This design was run with modified .lib files in place of the original ASAP7 PDK's. Gate delays, capacitances and power were changed (see the excerpt below), so these are not the results of the original ASAP7. The PDK's .lef, .gds and wire RC files are unchanged.

`config.mk`:
```
export PLATFORM = asap7
export DESIGN_NAME = hex_io_arbiter
export DESIGN_NICKNAME = d
export VERILOG_FILES = /design/src/rtl/hex_io_arbiter.sv
export SDC_FILE = /design/constraint.sdc
export NUM_CORES = 1
export LEC_CHECK = 0
export ABC_CLOCK_PERIOD_IN_PS = 584
export BUFFER_PORTS_ARGS = -buffer_cell BUFx2_ASAP7_75t_R
export CORE_MARGIN = 1.2
export CORE_UTILIZATION = 50
export CORNER = TC
export DETAILED_ROUTE_END_ITERATION = 8
export GPL_ROUTABILITY_DRIVEN = 1
export PLACE_DENSITY = 0.86
export SETUP_SLACK_MARGIN = 15.0
export SYNTH_ARGS = -nofsm -noshare
export SYNTH_HDL_FRONTEND = slang
export SYNTH_SLANG_ARGS = --single-unit
export TC_NLDM_LIB_FILES = /design/modified/asap7sc7p5t_AO_RVT_TT_nldm_211120.lib /design/modified/asap7sc7p5t_INVBUF_RVT_TT_nldm_220122.lib /design/modified/asap7sc7p5t_OA_RVT_TT_nldm_211120.lib /design/modified/asap7sc7p5t_SIMPLE_RVT_TT_nldm_211120.lib /design/modified/asap7sc7p5t_SEQ_RVT_TT_nldm_220123.lib
```
`constraint.sdc`:
```
# times in ps, capacitances in fF
create_clock -name clk -period 584 [get_ports clk]
set_input_delay 116.8 -clock clk [delete_from_list [all_inputs] [get_ports clk]]
set_output_delay 116.8 -clock clk [all_outputs]
set_load 10 [all_outputs]
```
`src/rtl/hex_io_arbiter.sv`:
```
// Round-robin two-master IO write arbiter with hex-window decode; HEX_IO_ARB_LOCK_EN adds i_lock bursts.
// Latency: request seen in IDLE -> grant/ack/bus write next cycle, then HOLD_CYCLES idle gap.
// Backpressure: masters hold req/we/addr/data until o_ack; requests are sampled only in IDLE.
module hex_io_arbiter #(
    parameter int unsigned HOLD_CYCLES = 2,
    parameter logic [7:0]  WINDOW_BASE = 8'h80,
    parameter int unsigned WINDOW_SIZE = 16
) (
    input  logic        clk,
    input  logic        reset,
    input  logic [1:0]  i_req,
    input  logic        i_we0,
    input  logic        i_we1,
    input  logic [7:0]  i_addr0,
    input  logic [7:0]  i_addr1,
    input  logic [15:0] i_data0,
    input  logic [15:0] i_data1,
`ifdef HEX_IO_ARB_LOCK_EN
    input  logic [1:0]  i_lock,
`endif
    output logic [1:0]  o_gnt,
    output logic [1:0]  o_ack,
    output logic        o_IO_we,
    output logic [7:0]  o_IO_addr,
    output logic [15:0] o_IO_data,
    output logic        o_hex_we,
    output logic        o_busy
);

    typedef enum logic [1:0] {IDLE, GRANT, HOLD} state_t;

    localparam logic [3:0] HOLD_LOAD = (HOLD_CYCLES == 0) ? 4'd0 : 4'(HOLD_CYCLES - 1);
    localparam logic [8:0] WIN_LO    = {1'b0, WINDOW_BASE};
    localparam logic [8:0] WIN_HI    = 9'({1'b0, WINDOW_BASE} + WINDOW_SIZE);

    state_t     state, state_d;
    logic       last;
    logic [3:0] hold_cnt;
    logic       win_vld;
    logic       win_idx;
    logic       xfer_done;
    logic       lock_pend;

    always_ff @(posedge clk or negedge reset) begin
        if (!reset) state <= IDLE;
        else        state <= state_d;
    end

    always_comb begin
        state_d   = state;
        win_vld   = 1'b0;
        win_idx   = 1'b0;
        xfer_done = 1'b0;
        case (state)
            IDLE: begin
                if (|i_req) begin
                    win_vld = 1'b1;
                    state_d = GRANT;
                    if (i_req == 2'b11) win_idx = lock_pend ? last : ~last;
                    else                win_idx = i_req[1];
                end
            end
            GRANT: begin
                if (HOLD_CYCLES != 0) begin
                    state_d = HOLD;
                end else begin
                    state_d   = IDLE;
                    xfer_done = 1'b1;
                end
            end
            HOLD: begin
                if (hold_cnt == 4'd0) begin
                    state_d   = IDLE;
                    xfer_done = 1'b1;
                end
            end
            default: state_d = IDLE;
        endcase
    end

    // Grant, ack and write strobe are single-cycle pulses; address/data persist until the next win.
    always_ff @(posedge clk or negedge reset) begin
        if (!reset) begin
            o_gnt     <= 2'b00;
            o_ack     <= 2'b00;
            o_IO_we   <= 1'b0;
            o_IO_addr <= 8'h00;
            o_IO_data <= 16'h0000;
            last      <= 1'b1;
            hold_cnt  <= 4'd0;
        end else begin
            o_gnt   <= 2'b00;
            o_ack   <= 2'b00;
            o_IO_we <= 1'b0;
            if (win_vld) begin
                o_gnt     <= win_idx ? 2'b10 : 2'b01;
                o_ack     <= win_idx ? 2'b10 : 2'b01;
                o_IO_we   <= win_idx ? i_we1 : i_we0;
                o_IO_addr <= win_idx ? i_addr1 : i_addr0;
                o_IO_data <= win_idx ? i_data1 : i_data0;
                last      <= win_idx;
            end
            if (state == GRANT)
                hold_cnt <= HOLD_LOAD;
            else if (state == HOLD && hold_cnt != 4'd0)
                hold_cnt <= hold_cnt - 4'd1;
        end
    end

`ifdef HEX_IO_ARB_LOCK_EN
    // Lock is judged when the transfer finishes and consumed by the next IDLE win.
    always_ff @(posedge clk or negedge reset) begin
        if (!reset)
            lock_pend <= 1'b0;
        else if (xfer_done)
            lock_pend <= last ? (i_req[1] & i_lock[1]) : (i_req[0] & i_lock[0]);
        else if (win_vld)
            lock_pend <= 1'b0;
    end
`else
    assign lock_pend = 1'b0;
`endif

    assign o_busy   = (state != IDLE);
    assign o_hex_we = o_IO_we && ({1'b0, o_IO_addr} >= WIN_LO) && ({1'b0, o_IO_addr} < WIN_HI);

endmodule
```
`asap7_excerpts/config.mk`:
```
# Excerpt of asap7/config.mk
# A value set with ?= is a default, which the design's own settings replace.
export DONT_USE_CELLS          = *x1p*_ASAP7* *xp*_ASAP7*
export DONT_USE_CELLS          += SDF* ICG*
export PLACE_DENSITY ?= 0.60
export MIN_ROUTING_LAYER       ?= M2
export MIN_CLK_ROUTING_LAYER   ?= M4
export MAX_ROUTING_LAYER       ?= M7
```
`asap7_excerpts/tech.lef`:
```
# Excerpt of asap7/lef/asap7_tech_1x_201209.lef
LAYER M2
  TYPE ROUTING ;
  DIRECTION HORIZONTAL ;
  WIDTH 0.018 ;
  PITCH 0.045 0.036 ;
END M2
LAYER M3
  TYPE ROUTING ;
  DIRECTION VERTICAL ;
  PITCH 0.036 ;
  WIDTH 0.018 ;
END M3
LAYER M4
  TYPE ROUTING ;
  DIRECTION HORIZONTAL ;
  PITCH 0.048 ;
  WIDTH 0.024 ;
END M4
LAYER M5
  TYPE ROUTING ;
  DIRECTION VERTICAL ;
  PITCH 0.048 ;
  WIDTH 0.024 ;
END M5
LAYER M6
  TYPE ROUTING ;
  DIRECTION HORIZONTAL ;
  PITCH 0.064 ;
  WIDTH 0.032 ;
END M6
LAYER M7
  TYPE ROUTING ;
  DIRECTION VERTICAL ;
  PITCH 0.064 ;
  WIDTH 0.032 ;
  TYPE ROUTING ;
  DIRECTION VERTICAL ;
END M7
# Excerpt of asap7/lef/asap7sc7p5t_28_R_1x_220121a.lef
SITE asap7sc7p5t
  CLASS CORE ;
  SIZE 0.054 BY 0.270 ;
END asap7sc7p5t
```
`asap7_excerpts/setRC.tcl`:
```
# Excerpt of asap7/setRC.tcl
# kohm/um and fF/um, for estimates until the routed wires are extracted.
set_layer_rc -layer M2 -resistance 4.62311E-02 -capacitance 1.84542E-01
set_layer_rc -layer M3 -resistance 3.63251E-02 -capacitance 1.53955E-01
set_layer_rc -layer M4 -resistance 2.03083E-02 -capacitance 1.89434E-01
set_layer_rc -layer M5 -resistance 1.93005E-02 -capacitance 1.71593E-01
set_layer_rc -layer M6 -resistance 1.18619E-02 -capacitance 1.76146E-01
set_layer_rc -layer M7 -resistance 1.25311E-02 -capacitance 1.47030E-01
set_wire_rc -signal -resistance 3.23151E-02 -capacitance 1.73323E-01
set_wire_rc -clock -resistance 5.13971E-02 -capacitance 1.44549E-01
```
`asap7_excerpts/modified/cells.lib`:
```
/* modified .lib (not the original values) */
/* Excerpt of the modified library that the flow read. Cells: for some kinds of gate, the type with
   the most total area after synthesis of the first run. Some cells of the worst setup path after
   layout of the first run are included. Delay tables are given for some arcs of that path, cut to
   the rows and columns near its slews and loads. Where several tables fit an arc's edges, the
   slowest sets its delay; tables that set no delay on this path are left out. Further tables are
   examples, with their first few index points only. Units and nominal conditions, the same in each
   file, are given once. Everything else is left out. */
/* /design/modified/asap7sc7p5t_AO_RVT_TT_nldm_211120.lib (modified) */
library (asap7sc7p5t_AO_RVT_TT_nldm_211120) {
  delay_model : table_lookup;
  capacitive_load_unit (1,ff);
  leakage_power_unit : "1pW";
  time_unit : "1ps";
  voltage_unit : "1V";
  nom_voltage : 0.7;
  lu_table_template (delay_template_7x7_x1) {
    variable_1 : input_net_transition;
    variable_2 : total_output_net_capacitance;
  }
  power_lut_template (power_template_7x7_x1) {
    variable_1 : input_transition_time;
    variable_2 : total_output_net_capacitance;
  }
  cell (AO21x2_ASAP7_75t_R) {
    area : 0.10206;
    pin (Y) {
      direction : output;
      function : "(A1 * A2) + (B)";
      timing () {
        related_pin : "B";
        timing_sense : positive_unate;
        timing_type : combinational;
        when : "(!A1 * A2)";
        cell_fall (delay_template_7x7_x1) {
          index_1 ("10, 20");
          index_2 ("1.44, 2.88");
          values ( \
            "31.1565, 35.2315", \
            "34.1516, 38.2547" \
          );
        }
      }
    }
    pin (A1) {
      direction : input;
      capacitance : 0.584156;
    }
    pin (A2) {
      direction : input;
      capacitance : 0.60039;
    }
    pin (B) {
      direction : input;
      capacitance : 0.601068;
    }
  }
  cell (AO32x1_ASAP7_75t_R) {
    area : 0.11664;
    leakage_power () {
      value : 88.0215;
    }
    pin (Y) {
      direction : output;
      function : "(A1 * A2 * A3) + (B1 * B2)";
      timing () {
        related_pin : "B1";
        timing_sense : positive_unate;
        timing_type : combinational;
        when : "(A1 * A2 * !A3 * B2)";
        cell_fall (delay_template_7x7_x1) {
          index_1 ("40, 80, 160");
          index_2 ("0.72, 1.44");
          values ( \
            "45.6182, 49.6238", \
            "57.2859, 61.4932", \
            "73.5111, 78.0316" \
          );
        }
      }
      internal_power () {
        related_pin : "B2";
        when : "(!A1 * !A2 * !A3 * B1)";
        rise_power (power_template_7x7_x1) {
          index_1 ("5, 10");
          index_2 ("0.72, 1.44, 2.88");
          values ( \
            "0.0914324, 0.0947485, 0.0981652", \
            "0.089186, 0.0924639, 0.0959669" \
          );
        }
      }
    }
    pin (A1) {
      direction : input;
      capacitance : 0.527519;
    }
    pin (A2) {
      direction : input;
      capacitance : 0.437716;
    }
    pin (A3) {
      direction : input;
      capacitance : 0.488593;
    }
    pin (B1) {
      direction : input;
      capacitance : 0.465204;
    }
    pin (B2) {
      direction : input;
      capacitance : 0.42119;
    }
  }
}
/* /design/modified/asap7sc7p5t_INVBUF_RVT_TT_nldm_220122.lib (modified) */
library (asap7sc7p5t_INVBUF_RVT_TT_nldm_211120) {
  lu_table_template (delay_template_7x7_x1) {
    variable_1 : input_net_transition;
    variable_2 : total_output_net_capacitance;
  }
  cell (BUFx2_ASAP7_75t_R) {
    area : 0.0729;
    leakage_power () {
      value : 62.756;
    }
    pin (Y) {
      direction : output;
      function : "A";
      timing () {
        related_pin : "A";
        timing_sense : positive_unate;
        timing_type : combinational;
        cell_fall (delay_template_7x7_x1) {
          index_1 ("5, 10, 20");
          index_2 ("11.52, 23.04, 46.08");
          values ( \
            "42.2921, 64.1407, 107.654", \
            "44.2735, 66.1621, 109.651", \
            "48.4836, 70.3614, 113.932" \
          );
        }
      }
    }
    pin (A) {
      direction : input;
      capacitance : 0.384681;
    }
  }
  cell (INVx1_ASAP7_75t_R) {
    area : 0.04374;
    leakage_power () {
      value : 24.5562;
    }
    pin (Y) {
      direction : output;
      function : "!A";
    }
    pin (A) {
      direction : input;
      capacitance : 0.533138;
    }
  }
  cell (INVx4_ASAP7_75t_R) {
    area : 0.08748;
    pin (Y) {
      direction : output;
      function : "!A";
      timing () {
        related_pin : "A";
        timing_sense : negative_unate;
        timing_type : combinational;
        cell_fall (delay_template_7x7_x1) {
          index_1 ("80, 160, 320");
          index_2 ("11.52, 23.04, 46.08");
          values ( \
            "35.0366, 50.1839, 72.8588", \
            "46.6587, 67.3202, 98.5689", \
            "61.7675, 90.5759, 133.026" \
          );
        }
      }
    }
    pin (A) {
      direction : input;
      capacitance : 2.00935;
    }
  }
}
/* /design/modified/asap7sc7p5t_OA_RVT_TT_nldm_211120.lib (modified) */
library (asap7sc7p5t_OA_RVT_TT_nldm_211120) {
  lu_table_template (delay_template_7x7_x1) {
    variable_1 : input_net_transition;
    variable_2 : total_output_net_capacitance;
  }
  power_lut_template (power_template_7x7_x1) {
    variable_1 : input_transition_time;
    variable_2 : total_output_net_capacitance;
  }
  cell (OA21x2_ASAP7_75t_R) {
    area : 0.10206;
    leakage_power () {
      value : 168.931;
    }
    pin (Y) {
      direction : output;
      function : "(A1 * B) + (A2 * B)";
      timing () {
        related_pin : "B";
        timing_sense : positive_unate;
        timing_type : combinational;
        when : "(A1 * !A2)";
        cell_fall (delay_template_7x7_x1) {
          index_1 ("10, 20, 40");
          index_2 ("1.44, 2.88");
          values ( \
            "15.9036, 18.4408", \
            "18.9614, 21.4985", \
            "24.1353, 26.769" \
          );
        }
      }
      internal_power () {
        related_pin : "B";
        when : "(!A1 * A2)";
        rise_power (power_template_7x7_x1) {
          index_1 ("5, 10");
          index_2 ("1.44, 2.88, 5.76");
          values ( \
            "0.11671, 0.12235, 0.128072", \
            "0.114222, 0.119692, 0.12556" \
          );
        }
      }
    }
    pin (A1) {
      direction : input;
      capacitance : 0.510309;
    }
    pin (A2) {
      direction : input;
      capacitance : 0.5381;
    }
    pin (B) {
      direction : input;
      capacitance : 0.526842;
    }
  }
  cell (OAI21x1_ASAP7_75t_R) {
    area : 0.11664;
    pin (Y) {
      direction : output;
      function : "(!A1 * !A2) + (!B)";
      timing () {
        related_pin : "A1";
        timing_sense : negative_unate;
        timing_type : combinational;
        cell_rise (delay_template_7x7_x1) {
          index_1 ("40, 80");
          index_2 ("11.52, 23.04, 46.08");
          values ( \
            "54.1827, 91.9139, 167.574", \
            "65.8197, 103.667, 179.118" \
          );
        }
      }
    }
    pin (A1) {
      direction : input;
      capacitance : 1.02341;
    }
    pin (A2) {
      direction : input;
      capacitance : 0.876297;
    }
    pin (B) {
      direction : input;
      capacitance : 1.15063;
    }
  }
}
/* /design/modified/asap7sc7p5t_SIMPLE_RVT_TT_nldm_211120.lib (modified) */
library (asap7sc7p5t_SIMPLE_RVT_TT_nldm_211120) {
  lu_table_template (delay_template_7x7_x1) {
    variable_1 : input_net_transition;
    variable_2 : total_output_net_capacitance;
  }
  cell (AND5x1_ASAP7_75t_R) {
    area : 0.11664;
    leakage_power () {
      value : 43.5973;
    }
    pin (Y) {
      direction : output;
      function : "(A * B * C * D * E)";
      timing () {
        related_pin : "A";
        timing_sense : positive_unate;
        timing_type : combinational;
        cell_rise (delay_template_7x7_x1) {
          index_1 ("5, 10");
          index_2 ("5.76, 11.52, 23.04");
          values ( \
            "44.0512, 62.877, 99.412", \
            "44.9391, 63.7537, 100.321" \
          );
        }
      }
    }
    pin (A) {
      direction : input;
      capacitance : 0.458754;
    }
    pin (B) {
      direction : input;
      capacitance : 0.416219;
    }
    pin (C) {
      direction : input;
      capacitance : 0.415393;
    }
    pin (D) {
      direction : input;
      capacitance : 0.416674;
    }
    pin (E) {
      direction : input;
      capacitance : 0.449471;
    }
  }
  cell (MAJx2_ASAP7_75t_R) {
    area : 0.13122;
    leakage_power () {
      value : 125.85;
    }
    pin (Y) {
      direction : output;
      function : "(A * B) + (A * C) + (B * C)";
      timing () {
        related_pin : "A";
        timing_sense : positive_unate;
        timing_type : combinational;
        cell_rise (delay_template_7x7_x1) {
          index_1 ("5, 10");
          index_2 ("1.44, 2.88");
          values ( \
            "16.3549, 19.257", \
            "17.4682, 20.3645" \
          );
        }
      }
    }
    pin (A) {
      direction : input;
      capacitance : 0.490047;
    }
    pin (B) {
      direction : input;
      capacitance : 0.924722;
    }
    pin (C) {
      direction : input;
      capacitance : 0.786388;
    }
  }
  cell (NAND2x1_ASAP7_75t_R) {
    area : 0.08748;
    leakage_power () {
      value : 51.0919;
    }
    pin (Y) {
      direction : output;
      function : "(!A) + (!B)";
      timing () {
        related_pin : "A";
        timing_sense : negative_unate;
        timing_type : combinational;
        cell_rise (delay_template_7x7_x1) {
          index_1 ("5, 10");
          index_2 ("0.72, 1.44");
          values ( \
            "12.5563, 16.143", \
            "14.6319, 18.3363" \
          );
        }
      }
    }
    pin (A) {
      direction : input;
      capacitance : 0.861459;
    }
    pin (B) {
      direction : input;
      capacitance : 0.861588;
    }
  }
  cell (NOR2x1_ASAP7_75t_R) {
    area : 0.08748;
    leakage_power () {
      value : 41.852;
    }
    pin (Y) {
      direction : output;
      function : "(!A * !B)";
      timing () {
        related_pin : "A";
        timing_sense : negative_unate;
        timing_type : combinational;
        cell_rise (delay_template_7x7_x1) {
          index_1 ("5, 10, 20");
          index_2 ("0.72, 1.44");
          values ( \
            "6.64724, 8.65669", \
            "7.72415, 9.74946", \
            "9.43397, 11.6876" \
          );
        }
      }
    }
    pin (A) {
      direction : input;
      capacitance : 1.0314;
    }
    pin (B) {
      direction : input;
      capacitance : 1.0477;
    }
  }
  cell (OR2x2_ASAP7_75t_R) {
    area : 0.08748;
    leakage_power () {
      value : 91.6135;
    }
    pin (Y) {
      direction : output;
      function : "(A) + (B)";
      timing () {
        related_pin : "A";
        timing_sense : positive_unate;
        timing_type : combinational;
        cell_rise (delay_template_7x7_x1) {
          index_1 ("5, 10");
          index_2 ("1.44, 2.88, 5.76");
          values ( \
            "20.3722, 24.0869, 30.7321", \
            "22.3147, 26.047, 32.6952" \
          );
        }
      }
    }
    pin (A) {
      direction : input;
      capacitance : 0.506717;
    }
    pin (B) {
      direction : input;
      capacitance : 0.520764;
    }
  }
  cell (TIEHIx1_ASAP7_75t_R) {
    area : 0.04374;
    leakage_power () {
      value : 0.42088;
    }
    pin (H) {
      direction : output;
      function : "1";
    }
  }
}
/* /design/modified/asap7sc7p5t_SEQ_RVT_TT_nldm_220123.lib (modified) */
library (asap7sc7p5t_SEQ_RVT_TT_nldm_220123) {
  lu_table_template (delay_template_7x7) {
    variable_1 : input_net_transition;
    variable_2 : total_output_net_capacitance;
  }
  power_lut_template (passive_power_template_7x1) {
    variable_1 : input_transition_time;
  }
  cell (DFFASRHQNx1_ASAP7_75t_R) {
    area : 0.37908;
    leakage_power () {
      value : 242.386;
    }
    pin (QN) {
      direction : output;
      function : "IQN";
      timing () {
        related_pin : "CLK";
        timing_sense : non_unate;
        timing_type : rising_edge;
        cell_rise (delay_template_7x7) {
          index_1 ("5, 10");
          index_2 ("0.72, 1.44, 2.88");
          values ( \
            "47.696, 52.5195, 60.4515", \
            "49.3, 54.1219, 62.0593" \
          );
        }
      }
    }
    pin (CLK) {
      direction : input;
      capacitance : 0.351803;
      internal_power () {
        when : "(!D * !RESETN * !SETN * !QN)";
        rise_power (passive_power_template_7x1) {
          index_1 ("5, 10, 20");
          values ( \
            "0.213611, 0.211286, 0.207382" \
          );
        }
      }
    }
    pin (D) {
      direction : input;
      capacitance : 0.426876;
    }
    pin (RESETN) {
      direction : input;
      capacitance : 0.56224;
    }
    pin (SETN) {
      direction : input;
      capacitance : 0.820382;
    }
    ff (IQN,IQNN) {
      clear : "!SETN";
      clocked_on : "CLK";
      next_state : "!D";
      preset : "!RESETN";
    }
  }
}
```
Results with the modified .lib:
Yosys cells after proc, flatten, opt, wreduce, memory -nomap -nowiden
Cells that the tools add are included.

Register bits: 34. Input port bits: 54. Output and inout port bits: 31. Logic and storage cells: 42.

Add/sub/neg operators: 1. $lt $le $gt $ge: 2. Equal/unequal tests: 5. Muxes and demuxes: 16. Bitwise operators: 1. Reduce and logical (&&, ||, !) cells: 10.

Operator list (count): 16-bit two-way mux (1); 8-bit greater-or-equal comparator (second input constant) (1); 8-bit less-than comparator (second input constant) (1); 2-bit two-way mux (4); 4-bit two-way mux (2); 8-bit two-way mux (1); 1-bit two-way mux (7); 2-bit case mux with 3 select lines (1); 2-bit == test (second input constant) (2); 4-bit logical NOT (1); 2-bit != test (second input constant) (2); 2-bit nonzero test (2); 4-bit nonzero test (1); 4-bit by 1-bit subtractor with 4-bit output (second input constant) (1); 1-bit logical AND (3); 2-bit by 1-bit == test with 1-bit output (second input constant) (1); 2-bit logical NOT (1); 2-bit AND reduction (1); 2-bit OR reduction (1); 1-bit NOT (1).

Depth between registers and ports, before layout
Gate-level depths: netlist of the first run.

Word-level depth: 6. Depth in mapped cells: 8. Depth with buffers taken out: 6.

Worst setup path before layout of the first run
OpenSTA, ideal clock, no wires.

Path type: input port to flip-flop. Start point: input port i_req[0]. End point: register o_IO_data[0]. Library setup time: 8.0 ps. Arrival: 289.2 ps. Data required time: 576.0 ps. Slack: 286.8 ps. Stages: 7. Buffers on the path: 2. Cell sequence: BUFx3 -> OAI21x1 -> INVx4 -> BUFx6f -> AO32x1 -> OA21x2 -> AO21x2.

Cells in the longest elaborated chain, start to end: 5. Elaborated cells between the ends (all ways): 8. Those cells by class: eq/ne (1); mux (6); reduce/logical (1).

Ends and longest elaborated chain: start: declaration (line 11) `input logic [1:0] i_req,`; 2-bit == test (line 59) `if (i_req == 2'b11) win_idx = lock_pend ? last : ~last;`; 1-bit two-way mux (line 59); 1-bit two-way mux (line 56) `if (|i_req) begin`; 1-bit two-way mux (line 54) `case (state)`; 16-bit two-way mux (line 100) `o_IO_data <= win_idx ? i_data1 : i_data0;`; end signal: assignment (line 100); end: declaration (line 25) `output logic [15:0] o_IO_data,`.

Parallel ways exist; a longest one is shown, timed or not. A chain may end at the register's enable or synchronous reset.

Final worst setup path of the first run
Ends and elaborated chain as after synthesis.

Use of the excerpt's cells after synthesis of the first run
Instances and area: DFFASRHQNx1 (count 34, total area 12.889 um^2); AO32x1 (count 22, total area 2.566 um^2); OA21x2 (count 24, total area 2.449 um^2); INVx1 (count 38, total area 1.662 um^2); AO21x2 (count 16, total area 1.633 um^2); BUFx2 (count 12, total area 0.875 um^2); NAND2x1 (count 3, total area 0.262 um^2); NOR2x1 (count 3, total area 0.262 um^2); AND5x1 (count 2, total area 0.233 um^2); MAJx2 (count 1, total area 0.131 um^2); OAI21x1 (count 1, total area 0.117 um^2); INVx4 (count 1, total area 0.087 um^2); OR2x2 (count 1, total area 0.087 um^2); TIEHIx1 (count 1, total area 0.044 um^2); other types (12) (count 34, total area 3.878 um^2); all cells (count 193, total area 27.177 um^2).

Cell delays on the worst setup path of the routed design of the first run
Loads are pin plus wire capacitance. Wire resistance can move a delay away from a plain table lookup.

Path type: input port to flip-flop. Input arrival: 116.8 ps.

Arc by arc: BUFx2 (pins A to Y, transitions fall to fall, input wire delay 0.0 ps, input slew 0.1 ps, output load 16.83 fF, arc delay 48.6 ps, arrival at the output 165.4 ps); OAI21x1 (pins A1 to Y, transitions fall to rise, input wire delay 3.2 ps, input slew 76.6 ps, output load 21.65 fF, arc delay 97.4 ps, arrival at the output 266.0 ps); INVx4 (pins A to Y, transitions rise to fall, input wire delay 0.8 ps, input slew 172.8 ps, output load 16.06 fF, arc delay 55.7 ps, arrival at the output 322.5 ps); AO32x1 (pins B1 to Y, transitions fall to fall, input wire delay 0.9 ps, input slew 71.5 ps, output load 0.90 fF, arc delay 55.9 ps, arrival at the output 379.2 ps); OA21x2 (pins B to Y, transitions fall to fall, input wire delay 0.1 ps, input slew 17.4 ps, output load 0.91 fF, arc delay 17.2 ps, arrival at the output 396.5 ps); AO21x2 (pins B to Y, transitions fall to fall, input wire delay 0.1 ps, input slew 10.0 ps, output load 0.45 fF, arc delay 28.4 ps, arrival at the output 425.0 ps).

Arrival: 425.0 ps. Data required time: 633.6 ps. Slack: 208.6 ps.

Results with the modified .lib:
==> results.tsv, run 1 <==
stage	metric	value	unit
outcome	status	completed	
pwr	Peak VDD IR	0.00248	V
timing	Period Utilization, post-route	0.643	
routing	DR vias/cell	6.27	
finish	share of cells above drive strength 1	0.482	
synth	Netlist Area Pre-Place	27.2	um2
floorplan	Die W	9.77	um
timing	RSZ-0062 raised after global routing	false	
routing	# DRC	0	
pwr	register share of total power	0.259	
critical_path	startpoint types	primary input	
floorplan	starting density of the core	0.531	
timing	final hold viol count	0	
critical_path	Worst Path Required	634	ps
timing	Fmax	2660	MHz
clock_network	CTS Buf Count	5	
routing	final WL	599	um
pwr	Static Leakage	0.0159	uW
clock_network	Setup Fix Bufs, Post-CTS	0	
critical_path	Crit Path Max Fanout	26	
pwr	sw power	226	uW
job	Max Cap Violations	0	
global_routing	largest net degree at the start of global routing	35	
clock_network	cts repair resizes	0	
synth	post-synthesis sequential area ratio	0.474	
floorplan	Rows	26	
global_routing	gr ovfl total	0	
critical_path	worst endpoint data arrival time	425	ps
floorplan	Die Span Y	9.77	um
synth	Synth cell types	26	
floorplan	Ports	85	
synth	synthesized area per cell	0.141	um2
finish	Final #Nets	352	
pwr	Comb power frac	0.679	
finish	n_diodes	0	
clock_network	clock transition at the registers of the reported paths	34	ps
timing	post-route setup slack	209	ps
synth	Cells after Synth	193	
global_routing	vias in the first global route	2157	
routing	ANT nets after route	0	
pwr	switch share	0.575	
floorplan	CORE AREA	51.2	um2
synth	post-synth top area share	0.474	
placement	Port Buffers	84	
global_routing	first-pass GRT wire length	969	um
pwr	Cell Pwr Density	11300	mW/mm2
routing	Starting DRT DRC Count	58	
pwr	Clk pwr share	0.062	
clock_network	Clk Latency, worst-skew pair	57	ps
synth	number of synthesis warnings	1	
timing	max-slew violations	0	
clock_network	Sink Count	34	
clock_network	deepest clock path buffer count	2	
timing	Worst Max-Slew Pin Slew	173	ps
critical_path	Crit Path Class	in -> reg	
synth	Area contributors post-synth	DFFASRHQNx1 47%, AO32x1 9.4%, OA21x2 9.0%	
finish	area delta synth->final	28.3	%
pwr	Pint	167	uW
timing	headroom to the max-slew limit	0.460	
synth	#FFs+latches synth	34	
routing	Vias	2200	
floorplan	Die ar.	95.5	um2
placement	Post-Place Worst Slack	158	ps
clock_network	CTS tree	built	
global_routing	Overall Global Routing Usage	0.0774	
routing	Pre-antenna DRT Iters	3	
timing	Fin Setup TNS	0	ps
clock_network	cts-stage hold buffer count	0	
timing	post-layout min period	375	ps
hold_path	Hold Path Class	reg -> reg	
critical_path	Setup crit end kind	register	
placement	Placer Congestion	0.571	
timing	final setup violating endpoints	0	
clock_network	Root Driver	BUFx2	
placement	DP Wirelength	464	um
clock_network	H-tree levels	2	
timing	Clock Skew	5.32	ps
synth	Synth area leader	DFFASRHQNx1	
routing	Wirelength per Cell	1.71	um
==> worst paths after layout <==
kind / from / to / slack [ps] / cells past startpoint
hold reg to reg: hold_cnt[3] / hold_cnt[3] / 57 / 1
max in group asynchronous: reset / last / 437 / 1
min in group asynchronous: reset / o_IO_data[14] / 81 / 1
setup reg to reg: state[1] / o_IO_data[0] / 239 / 6
setup / recovery: i_req[0] / o_IO_data[0] / 209 / 6
hold / removal: hold_cnt[3] / hold_cnt[3] / 57 / 1
==> power groups by stage <==
stage / registers (uW) / clock network [uW] / logic (uW)
after detailed placement: 103 / 0 / 266
final: 102 / 24.4 / 267
after global routing: 103 / 27.0 / 277
after global placement: 103 / 0 / 264
after CTS: 102 / 24.9 / 267
after floorplan: 99.1 / 0 / 243
==> stage by stage <==
step                hold WS, ps  cell area, um2  power [uW]   util  std cells
floorplan                  55.8            28.6         342      -        226
detailed placement         59.7            34.3         370  0.670        343
CTS                        58.3            34.9         394  0.681        351
global placement           58.3            34.3         367  0.670        343
global route               60.2            34.9         407  0.681        351
finish                     57.5            34.9         393  0.681        351
==> logic make-up after synthesis <==
group / Yosys count / synth area share
DFF: 34 / 0.474
and+or+nand+nor: 15 / 0.0536
adders and majority gates: 1 / 0.00483
buffers and inverters: 58 / 0.136
other: 1 / 0.00161
AOI/OAI and AO/OA: 84 / 0.329
==> layout make-up <==
type | instances | area [um2]
Clock inverter | 3 | 0.190
Inverter | 39 | 1.75
Clock buffer | 5 | 0.365
Tap cell | 52 | 1.52
Sequential cell | 34 | 12.9
Tie cell | 34 | 1.49
Multi-Input combinational cell | 100 | 10.5
Timing Repair Buffer | 84 | 6.12
Fill cell | 299 | 16.3
==> placed cells by master (no fill, tap or decap), types with 2 or more instances in the layout <==
cell	count
AND2x2	2
AND4x1	2
AND5x1	2
AO21x1	13
AO21x2	16
AO32x1	22
BUFx2	89
DFFASRHQNx1	34
INVx1	38
INVx2	2
NAND2x1	3
NOR2x1	3
OA211x2	4
OA21x2	24
OA22x2	2
TIEHIx1	34
==> critical path, cell delays in order <==
cell	delay, ps
BUFx2	49
OAI21x1	97
INVx4	56
AO32x1	56
OA21x2	17
AO21x2	28
==> cell usage after synthesis (all sizes together) <==
library cell	instances
OA22	2
BUF	19
AND4	2
DFFASRHQN	34
AND5	2
NOR2	3
AOI211	1
AND3	1
MAJ	1
OR2	1
AOI21	1
AND2	3
NAND2	3
TIEHI	1
OAI21	1
OA21	24
AO32	22
AO21	29
OA211	4
INV	39
==> per-layer routing <==
metal | routed length, um | GRT usage
M2 | 191 | 0.151
M3 | 264 | 0.139
M4 | 70 | 0.0354
M5 | 73 | 0.0600
M6 | 0 | 0
M7 | 0 | 0
==> flip-flops by register name (all words and copies together), names as in the netlist <==
name       flops
o_IO_data     16
o_IO_addr      8
hold_cnt       4
o_ack          2
state          2
last           1
o_IO_we        1
Power figures use the tool's default switching activity.
==> run 2, diff against run 1 <==
--- a/config.mk
+++ b/config.mk
@@ -5,14 +5,14 @@
 export SDC_FILE = /design/constraint.sdc
 export NUM_CORES = 1
 export LEC_CHECK = 0
-export ABC_CLOCK_PERIOD_IN_PS = 584
+export ABC_CLOCK_PERIOD_IN_PS = 312
 export BUFFER_PORTS_ARGS = -buffer_cell BUFx2_ASAP7_75t_R
 export CORE_MARGIN = 1.2
-export CORE_UTILIZATION = 50
+export CORE_UTILIZATION = 45
 export CORNER = TC
 export DETAILED_ROUTE_END_ITERATION = 8
 export GPL_ROUTABILITY_DRIVEN = 1
-export PLACE_DENSITY = 0.86
+export PLACE_DENSITY = 0.82
 export SETUP_SLACK_MARGIN = 15.0
 export SYNTH_ARGS = -nofsm -noshare
 export SYNTH_HDL_FRONTEND = slang
==> constraint.sdc (replaced) <==
# times in ps, capacitances in fF
create_clock -name clk -period 312 [get_ports clk]
set_input_delay 62.4 -clock clk [delete_from_list [all_inputs] [get_ports clk]]
set_output_delay 62.4 -clock clk [all_outputs]
set_load 10 [all_outputs]
Results with the modified .lib:
==> run 2 against run 1 <==
  * Sequential cell count unchanged
  * Count of clock-buffer cells in the layout up 1
  * Sequential power up 87%
  * Power up 88%
  * Final area up 1.8%
  * Sequential share of layout area down 0.65 points
  * Largest power group unchanged
==> results.tsv, run 2 (synthesis gave the netlist of run 1 again) <==
stage	metric	value	unit
routing	M4 wire len	70	um
job	Max Cap Violations	0	
finish	Final Non-Filler Cells	357	
finish	n_diodes	0	
clock_network	deepest clock path buffer count	2	
finish	Reg with most FFs	o_IO_data	
timing	headroom to the max-slew limit	0.570	
timing	final setup violating endpoints	0	
floorplan	Die W	10.2	um
timing	max-slew violations	0	
timing	Period Utilization, post-route	0.907	
critical_path	Reg2Reg Setup Slack	61	ps
clock_network	cts-stage hold buffer count	0	
floorplan	Rows	28	
critical_path	Worst Reg-to-Reg Cells	6	
routing	ANT nets after route	0	
timing	final hold viol count	0	
global_routing	gr ovfl total	0	
critical_path	Crit Path Max Fanout	26	
clock_network	Clk Latency, worst-skew pair	53	ps
routing	final WL	621	um
clock_network	H-tree levels	2	
placement	Port Buffers	84	
floorplan	CORE AREA	58.4	um2
critical_path	Setup crit end kind	output port	
routing	DR vias/cell	6.21	
critical_path	crit path to	o_busy	
pwr	Peak VDD IR	0.00431	V
clock_network	CTS Buf Count	5	
finish	Largest register FFs	16	
clock_network	cts repair resizes	0	
global_routing	first-pass GRT wire length	953	um
critical_path	Worst Path Required	250	ps
global_routing	Overall Global Routing Usage	0.0737	
placement	DP Wirelength	475	um
pwr	Cell Pwr Density	20800	mW/mm2
routing	Starting DRT DRC Count	47	
timing	Fin Setup TNS	0	ps
floorplan	starting density of the core	0.466	
routing	M3 wire length	275	um
timing	RSZ-0062 raised after global routing	false	
critical_path	critical-path cell list	AND2x4, INVx1, BUFx2	
placement	Cells after DPL	350	
routing	Wirelength per Cell	1.74	um
finish	top flop regs	o_IO_data: 16 flops, o_IO_addr: 8 flops, hold_cnt: 4 flops	
routing	DRT M2 WL	200	um
global_routing	largest net degree at the start of global routing	35	
critical_path	Crit Path Class	reg -> out	
pwr	Static Leakage	0.0163	uW
critical_path	worst endpoint data arrival time	221	ps
hold_path	Hold Path Class	in -> async	
placement	Placer Congestion	0.537	
finish	Final #Nets	356	
finish	commonest cells after routing, fill and taps aside	89 x BUFx2, 38 x INVx1, 34 x DFFASRHQNx1, 34 x TIEHIx1, 24 x OA21x2	
routing	Pre-antenna DRT Iters	3	
clock_network	clock transition at the registers of the reported paths	28	ps
outcome	status	completed	
critical_path	FF-to-FF End	o_IO_data[15]	
clock_network	CTS tree	built	
routing	Vias	2218	
finish	share of cells above drive strength 1	0.485	
floorplan	Die Span Y	10.2	um
timing	Worst Max-Slew Pin Slew	138	ps
global_routing	vias in the first global route	2171	
floorplan	Die ar.	103	um2
clock_network	Setup Fix Bufs, Post-CTS	0	
timing	post-layout min period	283	ps
clock_network	Sink Count	34	
critical_path	startpoint types	register	
routing	# DRC	0	
critical_path	CP startpoint	state[0]	
critical_path	Worst path slowest cell	DFFASRHQNx1	
finish	leading cell type in the layout, fill and taps excluded	BUFx2	
critical_path	Critical R2R Launch	state[0]	
timing	Fmax	3530	MHz
critical_path	Slowest Stage Delay on Critical Path	75	ps
clock_network	Root Driver	BUFx2	
floorplan	Ports	85	
finish	area delta synth->final	30.6	%
timing	Clock Skew	3.57	ps
-- run 2: worst min path at each step --
stage,slack [ps],startpoint,to
floorplan,38,reset,last
global placement,58,hold_cnt[3],hold_cnt[3]
detailed placement,61,hold_cnt[3],hold_cnt[3]
CTS,32,reset,o_IO_addr[0]
global route,32,reset,o_IO_addr[0]
finish,30,reset,o_IO_addr[0]
-- run 2: metrics by stage --
step / setup slack, ps / total power [uW] / hold WS [ps] / utilization / area, um2
floorplan: 69.2 / 641 / 37.6 / - / 28.6
global placement: 56.4 / 693 / 58.0 / 0.597 / 34.9
detailed placement: 52.5 / 698 / 60.7 / 0.597 / 34.9
CTS: 22.2 / 738 / 32.5 / 0.605 / 35.3
global route: 19.8 / 766 / 31.7 / 0.608 / 35.5
finish: 28.9 / 738 / 29.7 / 0.608 / 35.5
-- run 2: per-layer routing --
metal	vias to the layer above	global-route usage	share of wire
M6	0	0	0
M2	1133	0.145	0.32
M5	0	0.0591	0.12
M4	66	0.0296	0.11
M7	-	0	0
M1	848	-	-
M3	171	0.134	0.44
-- run 2: worst max-delay path: cells and delay by family (launching register included) --
family        cells  cell delay [ps]
buf+inv           2               56
flops             1               75
simple gates      1               35
-- run 2: where the power goes --
group / internal, uW / total [uW] / switching (uW)
Combinational: 142 / 505 / 363
Clock: 10.8 / 42.0 / 31.2
Sequential: 165 / 191 / 25.6
Total: 318 / 738 / 420
-- run 2: final cells by class --
class / instances / area, um2
Fill cell: 353 / 22.9
Timing Repair Buffer: 88 / 6.71
Sequential cell: 34 / 12.9
Tie cell: 34 / 1.49
Multi-Input combinational cell: 100 / 10.5
Tap cell: 56 / 1.63
Clock buffer: 6 / 0.481
Inverter: 39 / 1.75
